==> src/rtl/mux_rr_n_if.sv <==
// Handshake/data bundle for mux_rr_n: per-channel valid/ready inputs, select/mode controls, registered output side.
// master drives inputs and consumes the output; slave is the mux itself.
interface mux_rr_n_if #(
  parameter int WIDTH    = 6,
  parameter int CHANNELS = 4
);
  localparam int SEL_W = (CHANNELS > 1) ? $clog2(CHANNELS) : 1;

  logic [CHANNELS*WIDTH-1:0] in_data;
  logic [CHANNELS-1:0]       in_valid;
  logic [CHANNELS-1:0]       in_ready;
  logic [SEL_W-1:0]          sel;
  logic                      mode;
  logic [WIDTH-1:0]          out_data;
  logic [SEL_W-1:0]          out_chan;
  logic                      out_valid;
  logic                      out_ready;

  modport master (
    output in_data, in_valid, sel, mode, out_ready,
    input  in_ready, out_data, out_chan, out_valid
  );

  modport slave (
    input  in_data, in_valid, sel, mode, out_ready,
    output in_ready, out_data, out_chan, out_valid
  );
endinterface

==> src/rtl/mux_rr_n.sv <==
// N-channel registered mux, fixed select or round-robin (MUX_RR_N_RR_EN); 1-cycle latency, 1 word/cycle.
// Backpressure: a held word with out_ready low blocks every in_ready; accept and drain overlap otherwise.
module mux_rr_n #(
  parameter int WIDTH    = 6,
  parameter int CHANNELS = 4
) (
  input logic       clk,
  input logic       rst_n,
  mux_rr_n_if.slave bus
);
  localparam int SEL_W = (CHANNELS > 1) ? $clog2(CHANNELS) : 1;

  logic             can_load;
  logic             fix_vld;
  logic [SEL_W-1:0] fix_idx;
  logic             grant_vld;
  logic [SEL_W-1:0] grant_idx;
  logic [WIDTH-1:0] grant_dat;

  logic [WIDTH-1:0] out_data_q, out_data_d;
  logic [SEL_W-1:0] out_chan_q, out_chan_d;
  logic             out_valid_q, out_valid_d;
`ifdef MUX_RR_N_RR_EN
  logic [SEL_W-1:0] ptr_q, ptr_d;
  int               rr_dist;
  int               rr_best;
`endif

  assign can_load = !out_valid_q || bus.out_ready;

  // Out-of-range selects match no channel, so they never grant.
  always_comb begin
    fix_vld = 1'b0;
    fix_idx = '0;
    for (int j = 0; j < CHANNELS; j++) begin
      if (bus.sel == SEL_W'(j) && bus.in_valid[j]) begin
        fix_vld = 1'b1;
        fix_idx = SEL_W'(j);
      end
    end
  end

`ifdef MUX_RR_N_RR_EN
  // Closest valid channel after ptr (distance 0 = ptr+1) wins.
  always_comb begin
    grant_vld = fix_vld;
    grant_idx = fix_idx;
    rr_dist   = 0;
    rr_best   = CHANNELS;
    if (bus.mode) begin
      grant_vld = 1'b0;
      grant_idx = '0;
      for (int j = 0; j < CHANNELS; j++) begin
        rr_dist = j - int'(ptr_q) - 1;
        if (rr_dist < 0) rr_dist = rr_dist + CHANNELS;
        if (bus.in_valid[j] && rr_dist < rr_best) begin
          rr_best   = rr_dist;
          grant_vld = 1'b1;
          grant_idx = SEL_W'(j);
        end
      end
    end
  end
`else
  assign grant_vld = fix_vld;
  assign grant_idx = fix_idx;
`endif

  always_comb begin
    grant_dat    = '0;
    bus.in_ready = '0;
    for (int j = 0; j < CHANNELS; j++) begin
      if (grant_idx == SEL_W'(j)) begin
        grant_dat = bus.in_data[j*WIDTH +: WIDTH];
        bus.in_ready[j] = rst_n && can_load && grant_vld;
      end
    end
  end

  always_comb begin
    out_data_d  = out_data_q;
    out_chan_d  = out_chan_q;
    out_valid_d = out_valid_q;
`ifdef MUX_RR_N_RR_EN
    ptr_d       = ptr_q;
`endif
    if (can_load) begin
      if (grant_vld) begin
        out_data_d  = grant_dat;
        out_chan_d  = grant_idx;
        out_valid_d = 1'b1;
`ifdef MUX_RR_N_RR_EN
        ptr_d       = grant_idx;
`endif
      end else begin
        out_valid_d = 1'b0;
      end
    end
  end

  always_ff @(posedge clk) begin
    if (!rst_n) begin
      out_data_q  <= '0;
      out_chan_q  <= '0;
      out_valid_q <= 1'b0;
`ifdef MUX_RR_N_RR_EN
      ptr_q       <= SEL_W'(CHANNELS - 1);
`endif
    end else begin
      out_data_q  <= out_data_d;
      out_chan_q  <= out_chan_d;
      out_valid_q <= out_valid_d;
`ifdef MUX_RR_N_RR_EN
      ptr_q       <= ptr_d;
`endif
    end
  end

  assign bus.out_data  = out_data_q;
  assign bus.out_chan  = out_chan_q;
  assign bus.out_valid = out_valid_q;
endmodule

==> src/flat_wrapper.sv <==
// flat-port wrapper written by rule: the top's interface ports become plain ports
module mux_rr_n_flat 
#(
  parameter int WIDTH    = 6,
  parameter int CHANNELS = 4
)
  (clk, rst_n, bus_in_data, bus_in_valid, bus_sel, bus_mode, bus_out_ready, bus_in_ready, bus_out_data, bus_out_chan, bus_out_valid);
  mux_rr_n_if #(.WIDTH(WIDTH), .CHANNELS(CHANNELS)) bus_i ();
  input logic clk;
  input logic rst_n;
  input wire logic [$bits(bus_i.in_data)-1:0] bus_in_data;
  input wire logic [$bits(bus_i.in_valid)-1:0] bus_in_valid;
  input wire logic [$bits(bus_i.sel)-1:0] bus_sel;
  input wire logic [$bits(bus_i.mode)-1:0] bus_mode;
  input wire logic [$bits(bus_i.out_ready)-1:0] bus_out_ready;
  output wire logic [$bits(bus_i.in_ready)-1:0] bus_in_ready;
  output wire logic [$bits(bus_i.out_data)-1:0] bus_out_data;
  output wire logic [$bits(bus_i.out_chan)-1:0] bus_out_chan;
  output wire logic [$bits(bus_i.out_valid)-1:0] bus_out_valid;
  assign bus_i.in_data = bus_in_data;
  assign bus_i.in_valid = bus_in_valid;
  assign bus_i.sel = bus_sel;
  assign bus_i.mode = bus_mode;
  assign bus_i.out_ready = bus_out_ready;
  assign bus_in_ready = bus_i.in_ready;
  assign bus_out_data = bus_i.out_data;
  assign bus_out_chan = bus_i.out_chan;
  assign bus_out_valid = bus_i.out_valid;
  mux_rr_n #(.WIDTH(WIDTH), .CHANNELS(CHANNELS)) u_core (.clk(clk), .rst_n(rst_n), .bus(bus_i));
endmodule
==> config.mk <==
export PLATFORM = asap7
export DESIGN_NAME = mux_rr_n_flat
export DESIGN_NICKNAME = d
export VERILOG_FILES = /design/src/rtl/mux_rr_n_if.sv /design/src/rtl/mux_rr_n.sv /design/src/flat_wrapper.sv
export SDC_FILE = /design/constraint.sdc
export NUM_CORES = 1
export LEC_CHECK = 0
export BUFFER_PORTS_ARGS = -buffer_cell BUFx2_ASAP7_75t_R
export CAP_MARGIN = 0
export CORE_MARGIN = 1
export CORE_UTILIZATION = 40
export CORNER = TC
export CTS_BUF_LIST = BUFx4_ASAP7_75t_R
export DETAILED_ROUTE_END_ITERATION = 8
export GPL_TIMING_DRIVEN = 0
export PLACE_DENSITY = 0.82
export SKIP_LAST_GASP = 1
export SYNTH_ARGS = -nofsm -noshare
export SYNTH_HDL_FRONTEND = slang
export SYNTH_SLANG_ARGS = --single-unit
==> constraint.sdc <==
# times in ps, capacitances in fF
create_clock -name clk -period 220 [get_ports clk]
set_input_delay 33 -clock clk [delete_from_list [all_inputs] [get_ports clk]]
set_output_delay 33 -clock clk [all_outputs]
set_load 2 [all_outputs]
==> asap7_excerpts/config.mk <==
# Excerpt of asap7/config.mk
# A value set with ?= is a default, which the design's own settings replace.
export DONT_USE_CELLS          = *x1p*_ASAP7* *xp*_ASAP7*
export DONT_USE_CELLS          += SDF* ICG*
export IO_PLACER_H             ?= M4
export IO_PLACER_V             ?= M5
export PLACE_DENSITY ?= 0.60
export MIN_ROUTING_LAYER       ?= M2
export MIN_CLK_ROUTING_LAYER   ?= M4
export MAX_ROUTING_LAYER       ?= M7
==> asap7_excerpts/tech.lef <==
# Excerpt of asap7/lef/asap7_tech_1x_201209.lef
LAYER M2
  TYPE ROUTING ;
  DIRECTION HORIZONTAL ;
  WIDTH 0.018 ;
  PITCH 0.045 0.036 ;
END M2
LAYER M3
  TYPE ROUTING ;
  DIRECTION VERTICAL ;
  PITCH 0.036 ;
  WIDTH 0.018 ;
END M3
LAYER M4
  TYPE ROUTING ;
  DIRECTION HORIZONTAL ;
  PITCH 0.048 ;
  WIDTH 0.024 ;
END M4
LAYER M5
  TYPE ROUTING ;
  DIRECTION VERTICAL ;
  PITCH 0.048 ;
  WIDTH 0.024 ;
END M5
LAYER M6
  TYPE ROUTING ;
  DIRECTION HORIZONTAL ;
  PITCH 0.064 ;
  WIDTH 0.032 ;
END M6
LAYER M7
  TYPE ROUTING ;
  DIRECTION VERTICAL ;
  PITCH 0.064 ;
  WIDTH 0.032 ;
  TYPE ROUTING ;
  DIRECTION VERTICAL ;
END M7
# Excerpt of asap7/lef/asap7sc7p5t_28_R_1x_220121a.lef
SITE asap7sc7p5t
  CLASS CORE ;
  SIZE 0.054 BY 0.270 ;
END asap7sc7p5t
==> asap7_excerpts/setRC.tcl <==
# Excerpt of asap7/setRC.tcl
# Resistance in kohm and capacitance in fF, per um of wire. Final timing uses extracted values instead.
set_layer_rc -layer M2 -resistance 4.62311E-02 -capacitance 1.84542E-01
set_layer_rc -layer M3 -resistance 3.63251E-02 -capacitance 1.53955E-01
set_layer_rc -layer M4 -resistance 2.03083E-02 -capacitance 1.89434E-01
set_layer_rc -layer M5 -resistance 1.93005E-02 -capacitance 1.71593E-01
set_layer_rc -layer M6 -resistance 1.18619E-02 -capacitance 1.76146E-01
set_layer_rc -layer M7 -resistance 1.25311E-02 -capacitance 1.47030E-01
set_wire_rc -signal -resistance 3.23151E-02 -capacitance 1.73323E-01
set_wire_rc -clock -resistance 5.13971E-02 -capacitance 1.44549E-01
==> asap7_excerpts/cells.lib <==
/* Parts of the Liberty data used for synthesis and timing (excerpt, values as in the source). It
   holds, for a selection of cell families, the type with the most instances after synthesis. Some
   cells of the worst setup path after layout are included. Some of that path's arcs have their
   delay table, in full. All files have the units and conditions of the first. Other cells,
   attributes and tables are omitted. */
/* asap7/lib/NLDM/asap7sc7p5t_AO_RVT_TT_nldm_211120.lib.gz */
library (asap7sc7p5t_AO_RVT_TT_nldm_211120) {
  delay_model : table_lookup;
  capacitive_load_unit (1,ff);
  leakage_power_unit : "1pW";
  time_unit : "1ps";
  voltage_unit : "1V";
  nom_temperature : 25;
  nom_voltage : 0.7;
  operating_conditions (PVT_0P7V_25C) {
    process : 1;
    temperature : 25;
    voltage : 0.7;
  }
  cell (AO222x2_ASAP7_75t_R) {
    area : 0.17496;
    leakage_power () {
      value : 205.099;
    }
    pin (Y) {
      direction : output;
      function : "(A1 * A2) + (B1 * B2) + (C1 * C2)";
      max_capacitance : 92.16;
    }
    pin (A1) {
      direction : input;
      capacitance : 0.547959;
    }
    pin (A2) {
      direction : input;
      capacitance : 0.514666;
    }
    pin (B1) {
      direction : input;
      capacitance : 0.544398;
    }
    pin (B2) {
      direction : input;
      capacitance : 0.499046;
    }
    pin (C1) {
      direction : input;
      capacitance : 0.589144;
    }
    pin (C2) {
      direction : input;
      capacitance : 0.545787;
    }
  }
}
/* asap7/lib/NLDM/asap7sc7p5t_INVBUF_RVT_TT_nldm_220122.lib.gz */
library (asap7sc7p5t_INVBUF_RVT_TT_nldm_211120) {
  cell (INVx1_ASAP7_75t_R) {
    area : 0.04374;
    leakage_power () {
      value : 51.1588;
    }
    pin (Y) {
      direction : output;
      function : "!A";
      max_capacitance : 46.08;
    }
    pin (A) {
      direction : input;
      capacitance : 0.619928;
    }
  }
}
/* asap7/lib/NLDM/asap7sc7p5t_OA_RVT_TT_nldm_211120.lib.gz */
library (asap7sc7p5t_OA_RVT_TT_nldm_211120) {
  cell (OA211x2_ASAP7_75t_R) {
    area : 0.11664;
    leakage_power () {
      value : 158.446;
    }
    pin (Y) {
      direction : output;
      function : "(A1 * B * C) + (A2 * B * C)";
      max_capacitance : 92.16;
    }
    pin (A1) {
      direction : input;
      capacitance : 0.488092;
    }
    pin (A2) {
      direction : input;
      capacitance : 0.516908;
    }
    pin (B) {
      direction : input;
      capacitance : 0.393812;
    }
    pin (C) {
      direction : input;
      capacitance : 0.404454;
    }
  }
}
/* asap7/lib/NLDM/asap7sc7p5t_SEQ_RVT_TT_nldm_220123.lib */
library (asap7sc7p5t_SEQ_RVT_TT_nldm_220123) {
  cell (DFFHQNx1_ASAP7_75t_R) {
    area : 0.2916;
    leakage_power () {
      value : 229.737;
    }
    pin (QN) {
      direction : output;
      function : "IQN";
      max_capacitance : 46.08;
    }
    pin (CLK) {
      direction : input;
      capacitance : 0.474736;
    }
    pin (D) {
      direction : input;
      capacitance : 0.558822;
    }
    ff (IQN,IQNN) {
      clocked_on : "CLK";
      next_state : "!D";
    }
  }
}
/* asap7/lib/NLDM/asap7sc7p5t_SIMPLE_RVT_TT_nldm_211120.lib.gz */
library (asap7sc7p5t_SIMPLE_RVT_TT_nldm_211120) {
  lu_table_template (delay_template_7x7_x1) {
    variable_1 : input_net_transition;
    variable_2 : total_output_net_capacitance;
  }
  cell (AND4x1_ASAP7_75t_R) {
    area : 0.10206;
    pin (Y) {
      direction : output;
      function : "(A * B * C * D)";
      max_capacitance : 46.08;
      timing () {
        related_pin : "C";
        timing_sense : positive_unate;
        timing_type : combinational;
        cell_rise (delay_template_7x7_x1) {
          index_1 ("5, 10, 20, 40, 80, 160, 320");
          index_2 ("0.72, 1.44, 2.88, 5.76, 11.52, 23.04, 46.08");
          values ( \
            "29.1227, 33.2844, 40.2622, 52.5366, 75.6765, 121.208, 212.035", \
            "30.149, 34.2981, 41.2794, 53.57, 76.6978, 122.235, 213.059", \
            "31.9729, 36.1195, 43.0939, 55.3747, 78.5189, 124.06, 214.892", \
            "35.315, 39.5005, 46.5106, 58.8373, 81.9957, 127.555, 218.387", \
            "40.4174, 44.717, 51.9098, 64.4859, 87.8195, 133.384, 224.23", \
            "48.2409, 52.7504, 60.1525, 72.8485, 96.2897, 142.225, 233.187", \
            "58.9637, 63.9087, 71.7475, 84.7409, 108.339, 154.215, 245.122" \
          );
        }
      }
    }
    pin (A) {
      direction : input;
      capacitance : 0.59462;
    }
    pin (B) {
      direction : input;
      capacitance : 0.552521;
    }
    pin (C) {
      direction : input;
      capacitance : 0.549304;
    }
    pin (D) {
      direction : input;
      capacitance : 0.567779;
    }
  }
  cell (NOR3x1_ASAP7_75t_R) {
    area : 0.16038;
    pin (Y) {
      direction : output;
      function : "(!A * !B * !C)";
      max_capacitance : 46.08;
      timing () {
        related_pin : "A";
        timing_sense : negative_unate;
        timing_type : combinational;
        cell_rise (delay_template_7x7_x1) {
          index_1 ("5, 10, 20, 40, 80, 160, 320");
          index_2 ("0.72, 1.44, 2.88, 5.76, 11.52, 23.04, 46.08");
          values ( \
            "9.16335, 12.1511, 17.9547, 29.3781, 52.065, 97.3606, 187.897", \
            "10.5101, 13.5807, 19.3412, 30.7649, 53.4824, 98.907, 189.459", \
            "12.9069, 16.4381, 22.2232, 33.7218, 56.4033, 101.599, 192.197", \
            "16.1271, 20.5141, 27.8923, 39.7806, 62.6115, 107.733, 198.348", \
            "19.8999, 25.8992, 35.5228, 50.9771, 74.9827, 120.392, 210.47", \
            "24.4342, 32.3334, 45.0442, 65.5343, 96.9772, 145.928, 235.709", \
            "29.2858, 39.3815, 56.4138, 83.6451, 125.301, 188.276, 287.011" \
          );
        }
      }
    }
    pin (A) {
      direction : input;
      capacitance : 1.31584;
    }
    pin (B) {
      direction : input;
      capacitance : 1.27821;
    }
    pin (C) {
      direction : input;
      capacitance : 1.2352;
    }
  }
  cell (OR3x1_ASAP7_75t_R) {
    area : 0.08748;
    leakage_power () {
      value : 98.7865;
    }
    pin (Y) {
      direction : output;
      function : "(A) + (B) + (C)";
      max_capacitance : 46.08;
    }
    pin (A) {
      direction : input;
      capacitance : 0.591509;
    }
    pin (B) {
      direction : input;
      capacitance : 0.553062;
    }
    pin (C) {
      direction : input;
      capacitance : 0.553348;
    }
  }
}
# The excerpt's cells in the synthesized netlist
[synth_cell_usage]
columns = ["cell_type", "n", "total_area_um2"]
rows = [
  ["OA211x2", 15, 1.750],
  ["INVx1", 13, 0.569],
  ["DFFHQNx1", 9, 2.624],
  ["AO222x2", 6, 1.050],
  ["OR3x1", 6, 0.525],
  ["NOR3x1", 1, 0.160],
  ["AND4x1", 1, 0.102],
  ["types not in the excerpt (14)", 24, 2.464],
  ["total", 75, 9.244],
]

# Cell delays on the worst setup path of the routed design
# With extracted wires. A load is pins plus wire; the timer also models wire resistance, so a delay can differ from the table's value at that load.
[layout_path_start]
kind = "register to output"
launch_clock_arrival_ps = 46.7
[layout_arcs]
columns = ["cell_type", "pins", "edges", "input_wire_delay_ps", "in_slew_ps", "load_fF", "arc_delay_ps"]
rows = [
  ["DFFHQNx1", "CLK -> QN", "rise -> rise", 0.0, 14.1, 1.83, 56.9],
  ["NOR2x1", "B -> Y", "rise -> fall", 0.2, 28.4, 2.14, 19.5],
  ["NOR3x1", "A -> Y", "fall -> rise", 0.1, 21.8, 1.56, 17.3],
  ["BUFx3", "A -> Y", "rise -> rise", 0.1, 23.3, 3.64, 24.6],
  ["AND4x1", "C -> Y", "rise -> rise", 0.2, 15.6, 0.82, 31.7],
  ["BUFx3", "A -> Y", "rise -> rise", 0.1, 15.6, 2.21, 20.1],
]
[layout_capture]
arrival_ps = 217.7
required_time_ps = 187.0
slack_ps = -30.7

==> results.md <==
- Root buffer cell: BUFx4_ASAP7_75t_R
- Die span in y: 6.81 um
- Dominant combinational cell family by area after synthesis: compound AO/OA/AOI/OAI gates
- I/O pin count: 47
- Min-Delay Startpoint: rst_n
- Portion of total power attributed to combinational logic: 36.5%
- Count of buffers from port buffering: 44
- Setup crit end kind: output port
- Flops & latches, synth: 9
- Signed area change from the synthesized netlist to the final layout: 56.5%
- Area share of the largest cell type after synthesis: 28.4%
- Routed WL per cell: 1.49 um
- Total congestion overflow: 0
- Routability congestion estimate: 0.477
- Max Buffers Root-to-Sink: 2
- Clock latency on the worst-skew pair: 47 ps
- Net load switching power: 44.4 uW
- Run status: finished, violations left
- Upper clock frequency limit: 3990 MHz
- Most used cells in the layout excluding fill and tap cells: BUFx2_ASAP7_75t_R, OA211x2_ASAP7_75t_R, INVx1_ASAP7_75t_R, BUFx3_ASAP7_75t_R, DFFHQNx1_ASAP7_75t_R
- Maximum resistive drop on vdd: 4.57 mV
- Startpoint Class: register
- Crit share post-route: 114%
- Cell types with the largest area share after synthesis: DFFHQNx1_ASAP7_75t_R, OA211x2_ASAP7_75t_R, AO222x2_ASAP7_75t_R, INVx1_ASAP7_75t_R, OR3x1_ASAP7_75t_R
- Path class of the lowest-slack min-delay path: in -> reg
- Routed vias: 968
- Launch point of the worst path: u_core.bus.out_valid$_SDFFE_PN0P_
- M2 wire length: 76 um
- Post-layout instance area: 14.5 um2
- Via count of the first global-routing pass: 920
- Category of cells accounting for the largest share of critical-path delay: simple AND/OR/NAND/NOR gates
- Pint: 123 uW
- Final Hold Vio Count: 0
- Startpoint of the most critical register-to-register path: u_core.bus.out_valid$_SDFFE_PN0P_
- Headroom to the max-slew limit: 85.0%
- WS Path Type: reg -> out
- Count of inserted antenna diode cells: 0
- Data required time at the worst endpoint: 187 ps
- Post-Syn Nets: 109
- Slowest stage cell on the critical path: DFFHQNx1_ASAP7_75t_R
- Yosys synthesis warning count: 1
- Complex-gate fraction of the synthesized area: 37.2%
- Crit path time final: 251 ps
- CTS tree: built
- RSZ-0062 raised after global routing: true
- Total Power Consumption: 167 uW
- Length of routed M3 wiring: 107 um
- HPWL after detailed placement: 201 um
- Pin count of the biggest net entering global routing: 11
- GRT Util Overall: 6.65%
- Floorplan Core Area: 21.8 um2
- Data arrival time at the worst-slack endpoint: 218 ps
- Sequential fraction of the synthesis area: 28.4%
- Fin worst setup slack: -30.7 ps
- Adder-cell share of the synthesized area: 0%
- Cts-stage hold buffer count: 0
- Die boundary width: 6.81 um
- Clock tree skew after final layout: 1.48 ps
- ANT nets after route: 0
- Sw Share: 26.6%
- Share of power burned in registers: 34.3%
- Length of the first detailed-routing pass in iterations: 3
- Yosys top cell by area: DFFHQNx1_ASAP7_75t_R
- Number of placed instances with taps included: 153
- CP Cell Sequence: NOR2x1 > NOR3x1 > BUFx3 > AND4x1 > BUFx3
- Wire length of the first global-routing pass: 379 um
- Count of placed standard cells in the final layout, fillers left out: 162
- Parity-gate share of the synthesized area counting xor and xnor cells: 0%
- Initial cell density of the core: 42.4%
- Maximum fanout encountered on the critical timing path: 5
- Via density per instance: 5.98
- Violations in the final reports: setup timing
- Overall routed net length: 241 um
- Max-capacitance violation count: 0
- Total leakage power: 0.0124 uW
- Count of final max-slew check failures: 0
- Layout net count: 163
- Area fraction in and, or, nand and nor cells after synthesis: 24.3%
- Cell area after synthesis: 9.24 um2
- Share of post-route cells with drive strength above 1: 66.4%
- DR WL M4: 35 um
- Sink count of the clock tree: 9
- Critical path's largest stage delay: 57 ps
- Max H-tree Level: 1
- Pre-CTS setup slack: -37.6 ps
- Finish-stage setup viols: 4
- Most Frequent Cell on Critical Path: BUFx3_ASAP7_75t_R
- Per-instance average area after synthesis: 0.123 um2
- Power per unit of standard cell area: 11,600 nW/um2
- Cell count after synthesis: 75
- Distinct cell type count after synthesis: 21
- Die Area: 46.3 um2
- Transition time of the tightest slew-check pin: 48.1 ps
- CP bufs+invs: 2
- Violation count after the first detailed-routing iteration: 20
- Clock group share of total power: 29.2%
- Number of buffers inserted during clock tree synthesis: 3
- Number of design rule violations left after detail routing: 0
- Post-DP Area: 13.6 um2
- Most common cell after layout, fill and taps aside: BUFx2_ASAP7_75t_R
- Std-Cell Rows: 17
- Clock slew seen by the registers of the worst setup and hold paths: 14 ps
sequential cells by signal (all words and copies together), names as in the netlist:
register              flops
u_core.bus.out_data       6
u_core.bus.out_valid      1
u_core.bus.out_chan       2
logic make-up after synthesis:
| kind of cell | after synthesis |
|---|---|
| and+or+nand+nor | 23 |
| DFF | 9 |
| AOI/OAI and AO/OA | 26 |
| buffers and inverters | 17 |
worst reg2reg max path: cells and delay by family (launching register included):
kind | cells | stage delay (ps)
flops | 1 | 57
simple gates | 3 | 96
buf+inv | 1 | 23
compound gates | 1 | 35
layer usage:
layer	track usage [%]	share of wire (%)
M4	2.96	15
M2	12.6	32
M3	13.2	44
M6	0	0
M5	4.00	8.7
M7	0	0
worst paths after layout:
check                                        endpoint  slack [ps]  depth (start not counted)
setup / recovery                      bus_in_ready[0]         -31                          5
hold / removal    u_core.bus.out_chan[1]$_SDFFE_PN0P_          27                          2
setup reg to reg  u_core.bus.out_data[3]$_SDFFE_PN0P_           5                          5
hold reg to reg   u_core.bus.out_chan[0]$_SDFFE_PN0P_          71                          2
area by class of cell:
class	count	area [um2]
fill	130	7.35
timing repair buffer	49	3.69
clock buffer	4	0.408
sequential	9	2.62
buffer	4	0.496
tap	34	0.991
inverter	13	0.569
multi-input combinational	49	5.69
Yosys cell counts (all sizes together):
cell type	number
OA21	1
OAI22	1
AO21	2
AND3	5
NAND2	2
NAND3	1
DFFHQN	9
BUF	4
AO222	6
OR3	7
OR2	1
OA31	1
NOR2	3
NOR3	1
AND2	2
OA211	15
INV	13
AND4	1
per-stage QoR:
step	TNS, ps	hold slack, ps	utilization, %
global route	-125	26.9	66.3
CTS	-97.9	26.6	65.5
detailed placement	-245	70.9	62.2
global placement	-231	70.6	62.2
floorplan	-32.7	55.8	-
finish	-102	26.7	66.3
power groups by stage:
stage / logic [uW] / registers [uW] / clock network (uW)
2_1_floorplan: 37.6 / 58.6 / 0
3_3_place_gp: 56.4 / 58.8 / 0
3_5_place_dp: 57.3 / 58.8 / 0
4_1_cts: 59.8 / 57.4 / 48.6
5_1_grt: 63.7 / 57.6 / 50.4
6_report: 61.0 / 57.4 / 48.8
timing repair:
action	in CTS	in global routing
gates resized for setup	4	0
cloned	1	0
setup buffers	2	2
setup endpoints to repair	4	5
pin swaps	2	1
hold endpoints to repair	0	0
(Power assumes the default switching activity.)
